**config.mk**
```make
export PLATFORM = asap7
export DESIGN_NAME = mem_port_arbiter
export DESIGN_NICKNAME = d
export VERILOG_FILES = /design/src/rtl/mem_arb_pkg.sv /design/src/rtl/mem_arb_fairness.sv /design/src/rtl/mem_port_arbiter.sv
export SDC_FILE = /design/constraint.sdc
export NUM_CORES = 1
export LEC_CHECK = 0
export ABC_AREA = 1
export BUFFER_PORTS_ARGS = -buffer_cell BUFx3_ASAP7_75t_R
export CORE_ASPECT_RATIO = 0.5
export CORE_MARGIN = 1
export CORE_UTILIZATION = 45
export CORNER = TC
export DETAILED_ROUTE_END_ITERATION = 8
export MAX_ROUTING_LAYER = M5
export PLACE_DENSITY = 0.73
export SKIP_CTS_REPAIR_TIMING = 1
export SYNTH_ARGS = -nofsm -noshare
export SYNTH_HDL_FRONTEND = slang
export SYNTH_SLANG_ARGS = --single-unit
```
**constraint.sdc**
```tcl
# times in ps, capacitances in fF
create_clock -name clk -period 340 [get_ports clk]
set_clock_uncertainty 5 [all_clocks]
set_input_delay 102 -clock clk [delete_from_list [all_inputs] [get_ports clk]]
set_output_delay 102 -clock clk [all_outputs]
set_load 5 [all_outputs]
```
**src/rtl/mem_arb_pkg.sv**
```systemverilog
// Shared definitions for the IF/MEM memory port arbiter: FSM encoding and
// default bus widths.
package mem_arb_pkg;

  typedef enum logic [1:0] {
    IDLE   = 2'd0,
    I_WAIT = 2'd1,
    D_WAIT = 2'd2
  } state_t;

  localparam int DEF_ADDR_W = 32;
  localparam int DEF_DATA_W = 32;
  localparam int STREAK_W   = 4;

endpackage

```
**src/rtl/mem_arb_fairness.sv**
```systemverilog
// Priority decision between fetch and data requesters, with a data-grant
// streak counter that hands the port to a waiting fetch after MAX_D_STREAK.
module mem_arb_fairness
  import mem_arb_pkg::*;
#(
  parameter int MAX_D_STREAK = 4
) (
  input  logic                clk,
  input  logic                rst_n,
  input  logic                i_req,
  input  logic                i_elig,
  input  logic                d_elig,
  input  logic                arb_en,
  output logic                grant_i,
  output logic                grant_d,
  output logic [STREAK_W-1:0] streak
);

  localparam logic [STREAK_W-1:0] STREAK_MAX = STREAK_W'(MAX_D_STREAK);

  logic at_max;
  assign at_max = (streak == STREAK_MAX);

  // Data wins a tie unless it has already taken the port MAX_D_STREAK times.
  always_comb begin
    grant_i = 1'b0;
    grant_d = 1'b0;
    if (arb_en) begin
      if (d_elig && !(i_elig && at_max)) begin
        grant_d = 1'b1;
      end else if (i_elig) begin
        grant_i = 1'b1;
      end
    end
  end

  always_ff @(posedge clk) begin
    if (!rst_n) begin
      streak <= '0;
    end else if (!i_req || grant_i) begin
      streak <= '0;
    end else if (grant_d && !at_max) begin
      streak <= streak + STREAK_W'(1);
    end
  end

endmodule

```
**src/rtl/mem_port_arbiter.sv**
```systemverilog
// Shares one single-port variable-latency memory between the IF and MEM
// pipeline stages; returns read data with a one-cycle ack and drives stalls.
module mem_port_arbiter
  import mem_arb_pkg::*;
#(
  parameter int ADDR_W       = DEF_ADDR_W,
  parameter int DATA_W       = DEF_DATA_W,
  parameter int MAX_D_STREAK = 4
) (
  input  logic                clk,
  input  logic                rst_n,
  input  logic                i_req,
  input  logic [ADDR_W-1:0]   i_addr,
  output logic [DATA_W-1:0]   i_rdata,
  output logic                i_ack,
  input  logic                d_req,
  input  logic                d_we,
  input  logic [ADDR_W-1:0]   d_addr,
  input  logic [DATA_W-1:0]   d_wdata,
  output logic [DATA_W-1:0]   d_rdata,
  output logic                d_ack,
  output logic                stall_if,
  output logic                stall_mem,
  output logic                mem_req,
  output logic                mem_we,
  output logic [ADDR_W-1:0]   mem_addr,
  output logic [DATA_W-1:0]   mem_wdata,
  input  logic [DATA_W-1:0]   mem_rdata,
  input  logic                mem_ready,
  output state_t              dbg_state,
  output logic [STREAK_W-1:0] dbg_streak
);

  // Handshake: a requester raises req and holds it with stable fields until
  // its ack pulses for one cycle; the memory completes a held mem_req by
  // asserting mem_ready for one cycle, and mem_ready is ignored otherwise.

  state_t state, state_next;
  logic   i_elig, d_elig;
  logic   grant_i, grant_d;
  logic   i_done, d_done;

  assign i_elig    = i_req & ~i_ack;
  assign d_elig    = d_req & ~d_ack;
  assign stall_if  = i_req & ~i_ack;
  assign stall_mem = d_req & ~d_ack;
  assign mem_req   = (state != IDLE);
  assign i_done    = (state == I_WAIT) & mem_ready;
  assign d_done    = (state == D_WAIT) & mem_ready;
  assign dbg_state = state;

  mem_arb_fairness #(
    .MAX_D_STREAK(MAX_D_STREAK)
  ) u_fairness (
    .clk    (clk),
    .rst_n  (rst_n),
    .i_req  (i_req),
    .i_elig (i_elig),
    .d_elig (d_elig),
    .arb_en (state == IDLE),
    .grant_i(grant_i),
    .grant_d(grant_d),
    .streak (dbg_streak)
  );

  always_comb begin
    state_next = state;
    unique case (state)
      IDLE: begin
        if (grant_d) begin
          state_next = D_WAIT;
        end else if (grant_i) begin
          state_next = I_WAIT;
        end
      end
      I_WAIT:  if (mem_ready) state_next = IDLE;
      D_WAIT:  if (mem_ready) state_next = IDLE;
      default: state_next = IDLE;
    endcase
  end

  always_ff @(posedge clk) begin
    if (!rst_n) begin
      state     <= IDLE;
      i_ack     <= 1'b0;
      d_ack     <= 1'b0;
      i_rdata   <= '0;
      d_rdata   <= '0;
      mem_we    <= 1'b0;
      mem_addr  <= '0;
      mem_wdata <= '0;
    end else begin
      state <= state_next;
      i_ack <= i_done;
      d_ack <= d_done;
      if (i_done) begin
        i_rdata <= mem_rdata;
      end
      // Stores complete without touching the load-data register.
      if (d_done && !mem_we) begin
        d_rdata <= mem_rdata;
      end
      if (grant_d) begin
        mem_we    <= d_we;
        mem_addr  <= d_addr;
        mem_wdata <= d_wdata;
      end else if (grant_i) begin
        mem_we    <= 1'b0;
        mem_addr  <= i_addr;
        mem_wdata <= '0;
      end
    end
  end

endmodule
```
==> results of run 1 <==
registers in the layout, indices dropped and copies added, names as in the netlist:
| name | count |
|---|---|
| d_rdata | 32 |
| i_rdata | 32 |
| mem_addr | 32 |
| mem_wdata | 32 |
| u_fairness.streak | 4 |
| dbg_state | 2 |
| d_ack | 1 |
| i_ack | 1 |
| mem_we | 1 |
logic make-up after synthesis:
kind of cell              Yosys count  synth area share
buffers and inverters             298             0.163
and+or+nand+nor                   224             0.221
DFF                               137             0.393
xor gates and xnor gates            1           0.00158
AOI/OAI and AO/OA                 206             0.222
metal layers:
| metal | global-route usage | part of all wire |
|---|---|---|
| M5 | 0.0576 | 0.087 |
| M6 | - | 0 |
| M7 | - | 0 |
| M4 | 0.0467 | 0.089 |
| M2 | 0.193 | 0.35 |
| M3 | 0.192 | 0.48 |
cell usage in the layout (no fill, tap or decap), types with 2 or more instances in the layout:
cell type and n:
NAND2x2 4, NOR2x1 70, OAI21x1 4, BUFx4f 4, AOI21x1 70, NOR3x1 32
INVx1 233, AND3x1 35, AND2x2 6, NAND2x1 69, OA211x2 64, INVx2 4
DFFHQNx1 136, INVx3 3, BUFx24 3, NAND3x1 3, BUFx10 20, OR3x1 2
OA21x2 35, BUFx6f 6, BUFx3 283, AO21x1 33
power by group:
part	total, µW	internal [µW]	switching [µW]
Combinational	358	149	209
Clock	550	349	201
Sequential	551	530	20.8
Total	1460	1030	431
cell type report:
| type | count | area (µm²) | share of cell area |
|---|---|---|---|
| Clock inverter | 4 | 0.612 | 0.00470 |
| Inverter | 239 | 10.6 | 0.0811 |
| Clock buffer | 27 | 5.63 | 0.0432 |
| Tap cell | 78 | 2.27 | 0.0174 |
| Multi-Input combinational cell | 431 | 45.3 | 0.347 |
| Timing Repair Buffer | 291 | 26.0 | 0.200 |
| Sequential cell | 137 | 40.0 | 0.306 |
worst max path at each step:
stage,end,cells past startpoint,slack (ps)
2_1_floorplan,mem_wdata[10],6,61
3_3_place_gp,u_fairness.streak[0],8,31
3_5_place_dp,u_fairness.streak[0],8,28
4_1_cts,mem_req,3,7
5_1_grt,dbg_streak[0],2,3
6_report,dbg_streak[0],2,14
worst max-delay path: stages, from the launching register on:
cell      delay [ps]
DFFHQNx2          76
INVx1             27
BUFx3             29
through the flow:
step / hold WS, ps / total power (µW)
global route: 35.1 / 1500
floorplan: 59.4 / 823
CTS: 37.7 / 1470
detailed placement: 61.4 / 924
finish: 41.9 / 1460
global placement: 61.1 / 921
==> impl_metrics.yaml, run 1 <==
floorplanning:
  ios: 274
  die_w_um: 23.3
  rows: 39
  core_area_um2: 223
  die_area_um2: 294
  die_y_um: 12.6
  start_util: 0.455
yosys:
  ys_ff_latch: 137
  synth_commonest_cells: "INVx1 (233), DFFHQNx1 (137), AOI21x1 (70), NOR2x1 (70), NAND2x1 (69)"
  async_flop_share: 0
  seq_area_frac_synth: 0.393
  yosys_warnings: 1
  synth_top_area_cell: "DFFHQNx1"
  synth_cell_types: 27
  syn_inst: 866
  yosysMostFrequentCell: "INVx1"
  ys.flop_type: "DFFHQNx1"
  syn_area_per_cell_um2: 0.118
  syn_nets: 1000
  netlist_area_um2: 102
  netlist_top_cells_area: "DFFHQNx1 (39%), INVx1 (10%), AOI21x1 (8.0%), OA211x2 (7.3%), NOR2x1 (6.0%)"
  synth_top_area_share: 0.393
global_routing:
  grt_max_degree: 65
  grt_pass1_wl_um: 3730
  grt_pass1_vias: 7765
  gr-usage-all-layers: 0.129
  grt-ovfl-total: 0
clocking:
  h-tree-depth: 4
  cts_sinks: 137
  cts_tree: "done"
  clockBufferDepth: 2
  numCtsBuffers: 17
  path_clk_slew_ps: 15
  clk_latency_ps: 85
  cts_root_buffer: "BUFx4"
min_path:
  holdPathEnd: "dbg_state[0]"
  worstHoldPathType: "primary input to flip-flop"
  hold_depth: 3
  holdCritStartpoint: "mem_ready"
finish:
  antenna_cells: 0
  layout-drive-gt1-share: 0.391
  final_cell_count_no_fill: 1207
  nets: 1251
  filler_cell_count: 1208
  fin_area_um2: 130
  post-route-util: 0.583
  syn2layout_area_growth_pct: 28.1
placement:
  gp_congestion: 0.618
  dpl_cell_area_um2: 124
  port-buffer-count: 273
  dpl.hpwl_um: 1750
  placed_cells: 1175
  place_ws_ps: 28.2
sta:
  hold_violations: 0
  max-slew-margin-rel: 0.610
  setup_ws_ps: 14.0
  final.setup.tns_ps: 0
  setup_viol: 0
  max_clock_freq_ghz: 3.07
  fin_crit_sh: 0.959
  rsz0062_at_grt: "false"
  period_minus_slack_ps: 326
  final_max_slew_viol_count: 0
  worst_slew_pin_slew_ps: 125
setup_path:
  r2r_end: "u_fairness.streak[3]"
  endpoint_kind: "output pin"
  crit_required_ps: 233
  crit_path_max_fanout: 6
  rrSetupSlack_ps: 52
  cp.arrival_ps: 219
  start_kind: "flip-flop"
  rr_startpoint: "u_fairness.streak[3]"
  crit_start: "u_fairness.streak[0]"
  r2r_cells: 8
  path_class: "flip-flop to output pin"
power_and_ir_drop:
  p_leak_uw: 0.125
  irDropWorstVdd_v: 0.00614
  power_density_nw_per_um2: 11200
routing:
  dr.pass1.iters: 3
  dr_total_vias: 7786
  ant_nets: 0
  viasPerCell: 6.45
  finalWirelength_um: 2360
  wl_per_cell_um: 1.96
  m2_length_um: 816
  m3WireLength_um: 1130
  wl_m4_um: 210
  drtIter0Drc: 170
  drt_drc_violations_left: 0
flow_run:
  cap_violations: 0
outcome:
  status: "finished, final reports clean"
Power figures use the tool's default switching activity.
==> run 2: changes to the inputs <==
--- a/config.mk
+++ b/config.mk
@@ -7,13 +7,15 @@
 export LEC_CHECK = 0
 export ABC_AREA = 1
 export BUFFER_PORTS_ARGS = -buffer_cell BUFx3_ASAP7_75t_R
+export CELL_PAD_IN_SITES_DETAIL_PLACEMENT = 0
+export CELL_PAD_IN_SITES_GLOBAL_PLACEMENT = 1
 export CORE_ASPECT_RATIO = 0.5
 export CORE_MARGIN = 1
-export CORE_UTILIZATION = 45
+export CORE_UTILIZATION = 39
 export CORNER = TC
 export DETAILED_ROUTE_END_ITERATION = 8
 export MAX_ROUTING_LAYER = M5
-export PLACE_DENSITY = 0.73
+export PLACE_DENSITY_LB_ADDON = 0.1
 export SKIP_CTS_REPAIR_TIMING = 1
 export SYNTH_ARGS = -nofsm -noshare
 export SYNTH_HDL_FRONTEND = slang
==> impl_metrics.yaml, run 2 (synthesis results as in run 1) <==
outcome:
  status: "finished, final reports clean"
global_routing:
  grt_max_degree: 66
  grt_pass1_wl_um: 3790
  gr-usage-all-layers: 0.118
  grt_pass1_vias: 7619
  grt-ovfl-total: 0
finish:
  nets: 1249
  layout-drive-gt1-share: 0.390
  fin_area_um2: 132
  syn2layout_area_growth_pct: 29.8
  antenna_cells: 0
  final_cell_mix: "BUFx3 (282), INVx1 (233), DFFHQNx1 (137)"
  final_cell_count_no_fill: 1212
  layout_commonest_cell: "BUFx3"
  filler_cell_count: 1429
power_and_ir_drop:
  p_leak_uw: 0.128
  power_density_nw_per_um2: 12100
  irDropWorstVdd_v: 0.00549
clocking:
  clockBufferDepth: 2
  clk_latency_ps: 81
  cts_tree: "done"
  numCtsBuffers: 17
  cts_root_buffer: "BUFx8"
  path_clk_slew_ps: 14
  h-tree-depth: 4
  cts_sinks: 137
sta:
  period_minus_slack_ps: 327
  rsz0062_at_grt: "false"
  worst_slew_pin_slew_ps: 134
  setup_viol: 0
  hold_violations: 0
  hold_ws_ps: 43.6
  fin_crit_sh: 0.961
  max_clock_freq_ghz: 3.06
  max-slew-margin-rel: 0.580
  final.setup.tns_ps: 0
  final_max_slew_viol_count: 0
  setup_ws_ps: 13.4
placement:
  port-buffer-count: 273
  gp_congestion: 0.596
  placed_cells: 1180
  dpl_cell_area_um2: 124
  place_ws_ps: 24.5
  dpl.hpwl_um: 1770
flow_run:
  cap_violations: 0
setup_path:
  crit_path_max_fanout: 5
  crit_required_ps: 233
  start_kind: "flip-flop"
  path_class: "flip-flop to output pin"
  cp.arrival_ps: 220
  endpoint_kind: "output pin"
floorplanning:
  rows: 42
  start_util: 0.394
  die_w_um: 24.8
  core_area_um2: 258
  ios: 274
  die_area_um2: 333
  die_y_um: 13.4
routing:
  drtIter0Drc: 81
  drt_drc_violations_left: 0
  dr_total_vias: 7658
  wl_m4_um: 211
  viasPerCell: 6.32
  wl_per_cell_um: 2.00
  finalWirelength_um: 2430
  ant_nets: 0
  dr.pass1.iters: 3
  m2_length_um: 954
  m3WireLength_um: 1080
min_path:
  worstHoldPathType: "primary input to flip-flop"
[run 2: worst max-delay path: stages, from the launching register on]
cell and delay (ps):
DFFHQNx1 64, AND2x2 36, INVx2 12, BUFx3 25
[run 2: through the flow]
step            util  power (µW)
2_1_floorplan      -         823
3_3_place_gp   0.481         926
3_5_place_dp   0.481         926
4_1_cts        0.511        1610
5_1_grt        0.511        1640
6_report       0.511        1600
[run 2: power breakdown]
group | total (µW) | switching [µW] | internal (µW)
combinational | 358 | 208 | 150
clock | 689 | 227 | 462
sequential | 553 | 20.6 | 532
total | 1600 | 456 | 1140
[run 2: final timing paths]
check,start,to,slack [ps],cells past startpoint
worst max register to register,u_fairness.streak[3],mem_addr[2],58,8
worst min register to register,mem_addr[8],mem_addr[8],62,2
worst max-delay path,dbg_state[0],mem_req,13,3
worst min-delay path,mem_rdata[27],d_rdata[27],44,2
[run 2: cell type report]
| cell class | count | area (µm²) | area share |
|---|---|---|---|
| inverters | 239 | 10.6 | 0.0800 |
| repair buffers | 289 | 26.1 | 0.198 |
| multi-input cells | 431 | 45.2 | 0.342 |
| clock buffers | 26 | 7.32 | 0.0554 |
| well taps | 84 | 2.45 | 0.0185 |
| clock inverters | 6 | 0.510 | 0.00386 |
| flip-flops and latches | 137 | 39.9 | 0.302 |
[run 2: per-layer routing]
| metal | global-route usage | up-vias | share of wire |
|---|---|---|---|
| M7 | - | - | 0 |
| M2 | 0.188 | 3884 | 0.39 |
| M6 | - | 0 | 0 |
| M5 | 0.0429 | 0 | 0.077 |
| M1 | - | 3151 | - |
| M3 | 0.170 | 410 | 0.44 |
| M4 | 0.0441 | 213 | 0.087 |
==> run 3: changes to the inputs <==
--- a/config.mk
+++ b/config.mk
@@ -9,8 +9,7 @@
 export BUFFER_PORTS_ARGS = -buffer_cell BUFx3_ASAP7_75t_R
 export CELL_PAD_IN_SITES_DETAIL_PLACEMENT = 0
 export CELL_PAD_IN_SITES_GLOBAL_PLACEMENT = 1
-export CORE_ASPECT_RATIO = 0.5
-export CORE_MARGIN = 1
+export CORE_MARGIN = 3
 export CORE_UTILIZATION = 39
 export CORNER = TC
 export DETAILED_ROUTE_END_ITERATION = 8
==> impl_metrics.yaml, run 3 (synthesis results as in run 1) <==
floorplanning:
  die_w_um: 22.2
  rows: 58
  core_area_um2: 252
  ios: 274
  start_util: 0.404
  die_y_um: 22.2
  die_area_um2: 491
finish:
  layout_commonest_cell: "BUFx3"
  filler_cell_count: 1510
  multi_input_area_um2: 45.2
  post-route-util: 0.526
  final_cell_mix: "BUFx3 (283), INVx1 (233), DFFHQNx1 (137)"
  antenna_cells: 0
  layout-drive-gt1-share: 0.391
  regArea_um2: 39.9
  nets: 1251
  syn2layout_area_growth_pct: 30.2
placement:
  dpl.hpwl_um: 2330
  port-buffer-count: 273
  place_ws_ps: 31.0
  gp_congestion: 0.570
clocking:
  clk_latency_ps: 83
  cts_tree: "done"
  clockBufferDepth: 2
  numCtsBuffers: 17
  path_clk_slew_ps: 20
  cts_root_buffer: "BUFx4"
  cts_sinks: 137
  h-tree-depth: 4
global_routing:
  grt_max_degree: 66
  grt_pass1_wl_um: 4300
  gr-usage-all-layers: 0.0930
  grt-ovfl-total: 0
  grt_pass1_vias: 7150
routing:
  drtIter0Drc: 125
  ant_nets: 0
  wl_per_cell_um: 2.40
  finalWirelength_um: 2990
  drt_drc_violations_left: 0
  dr.pass1.iters: 4
  dr_total_vias: 7534
  viasPerCell: 6.05
sta:
  setup_viol: 0
  final.setup.tns_ps: 0
  final_max_slew_viol_count: 0
  worst_slew_pin_slew_ps: 146
  hold_violations: 0
  rsz0062_at_grt: "false"
  fin_crit_sh: 0.953
  setup_ws_ps: 15.9
  max-slew-margin-rel: 0.544
  period_minus_slack_ps: 324
  max_clock_freq_ghz: 3.09
setup_path:
  crit_path_max_fanout: 6
  endpoint_kind: "output pin"
  cpPeakStageDelay_ps: 77
  path_class: "flip-flop to output pin"
  start_kind: "flip-flop"
  crit_required_ps: 233
  cp.arrival_ps: 217
  critPathSlowestCell: "DFFHQNx1"
  path_cells: "INVx1, BUFx3"
power_and_ir_drop:
  irDropWorstVdd_v: 0.00354
  power_density_nw_per_um2: 10600
  power_uw: 1410
  p_leak_uw: 0.124
outcome:
  status: "finished, final reports clean"
flow_run:
  cap_violations: 0
min_path:
  worstHoldPathType: "primary input to flip-flop"
## run 3: cell types whose count changed in the layout (fill, tap and decap cells not counted), moves of 2 or more
cell	previous run	this run
BUFx24	4	1
BUFx16f	16	0
BUFx6f	4	6
BUFx4f	3	0
CKINVDCx5p33	0	4
INVx3	6	3
BUFx10	3	17
INVx8	0	3
BUFx2	2	0
CKINVDCx8	0	3
## run 3: final timing paths
check                       startpoint             to  slack [ps]  cells past startpoint
hold / removal           mem_rdata[24]    d_rdata[24]          41                      2
hold reg to reg           mem_addr[23]   mem_addr[23]          61                      2
setup reg to reg  u_fairness.streak[0]  mem_wdata[28]          46                      6
setup / recovery  u_fairness.streak[0]  dbg_streak[0]          16                      2
## run 3: routing by layer
metal | part of all wire | routed length (µm) | global-route usage | vias to the layer above
M1 | - | - | - | 3155
M2 | 0.37 | 1110 | 0.146 | 3786
M3 | 0.39 | 1170 | 0.120 | 428
M4 | 0.16 | 463 | 0.0558 | 165
M5 | 0.082 | 244 | 0.0339 | 0
M6 | 0 | 0 | - | 0
M7 | 0 | 0 | - | -
## run 3: power breakdown
part	switching, µW	internal (µW)
Sequential	19.9	528
Clock	254	242
Combinational	210	151
## run 3: metrics by stage
step           hold WS, ps  instance area (µm²)  instances
2_1_floorplan         59.4                  102        866
3_3_place_gp          61.0                  125       1212
3_5_place_dp          61.2                  125       1212
4_1_cts               38.7                  132       1244
5_1_grt               35.3                  133       1246
6_report              41.2                  133       1246
## run 3: layout make-up
type,instances,share of cell area
multi-input cells,431,0.341
clock buffers,17,0.0254
clock inverters,15,0.0283
well taps,116,0.0255
repair buffers,291,0.198
flip-flops and latches,137,0.301
inverters,239,0.0798
## run 3: critical path: cells and delay by family, from the launching register on
kind | cells | cell delay (ps)
flip-flops | 1 | 77
buffers and inverters | 2 | 55
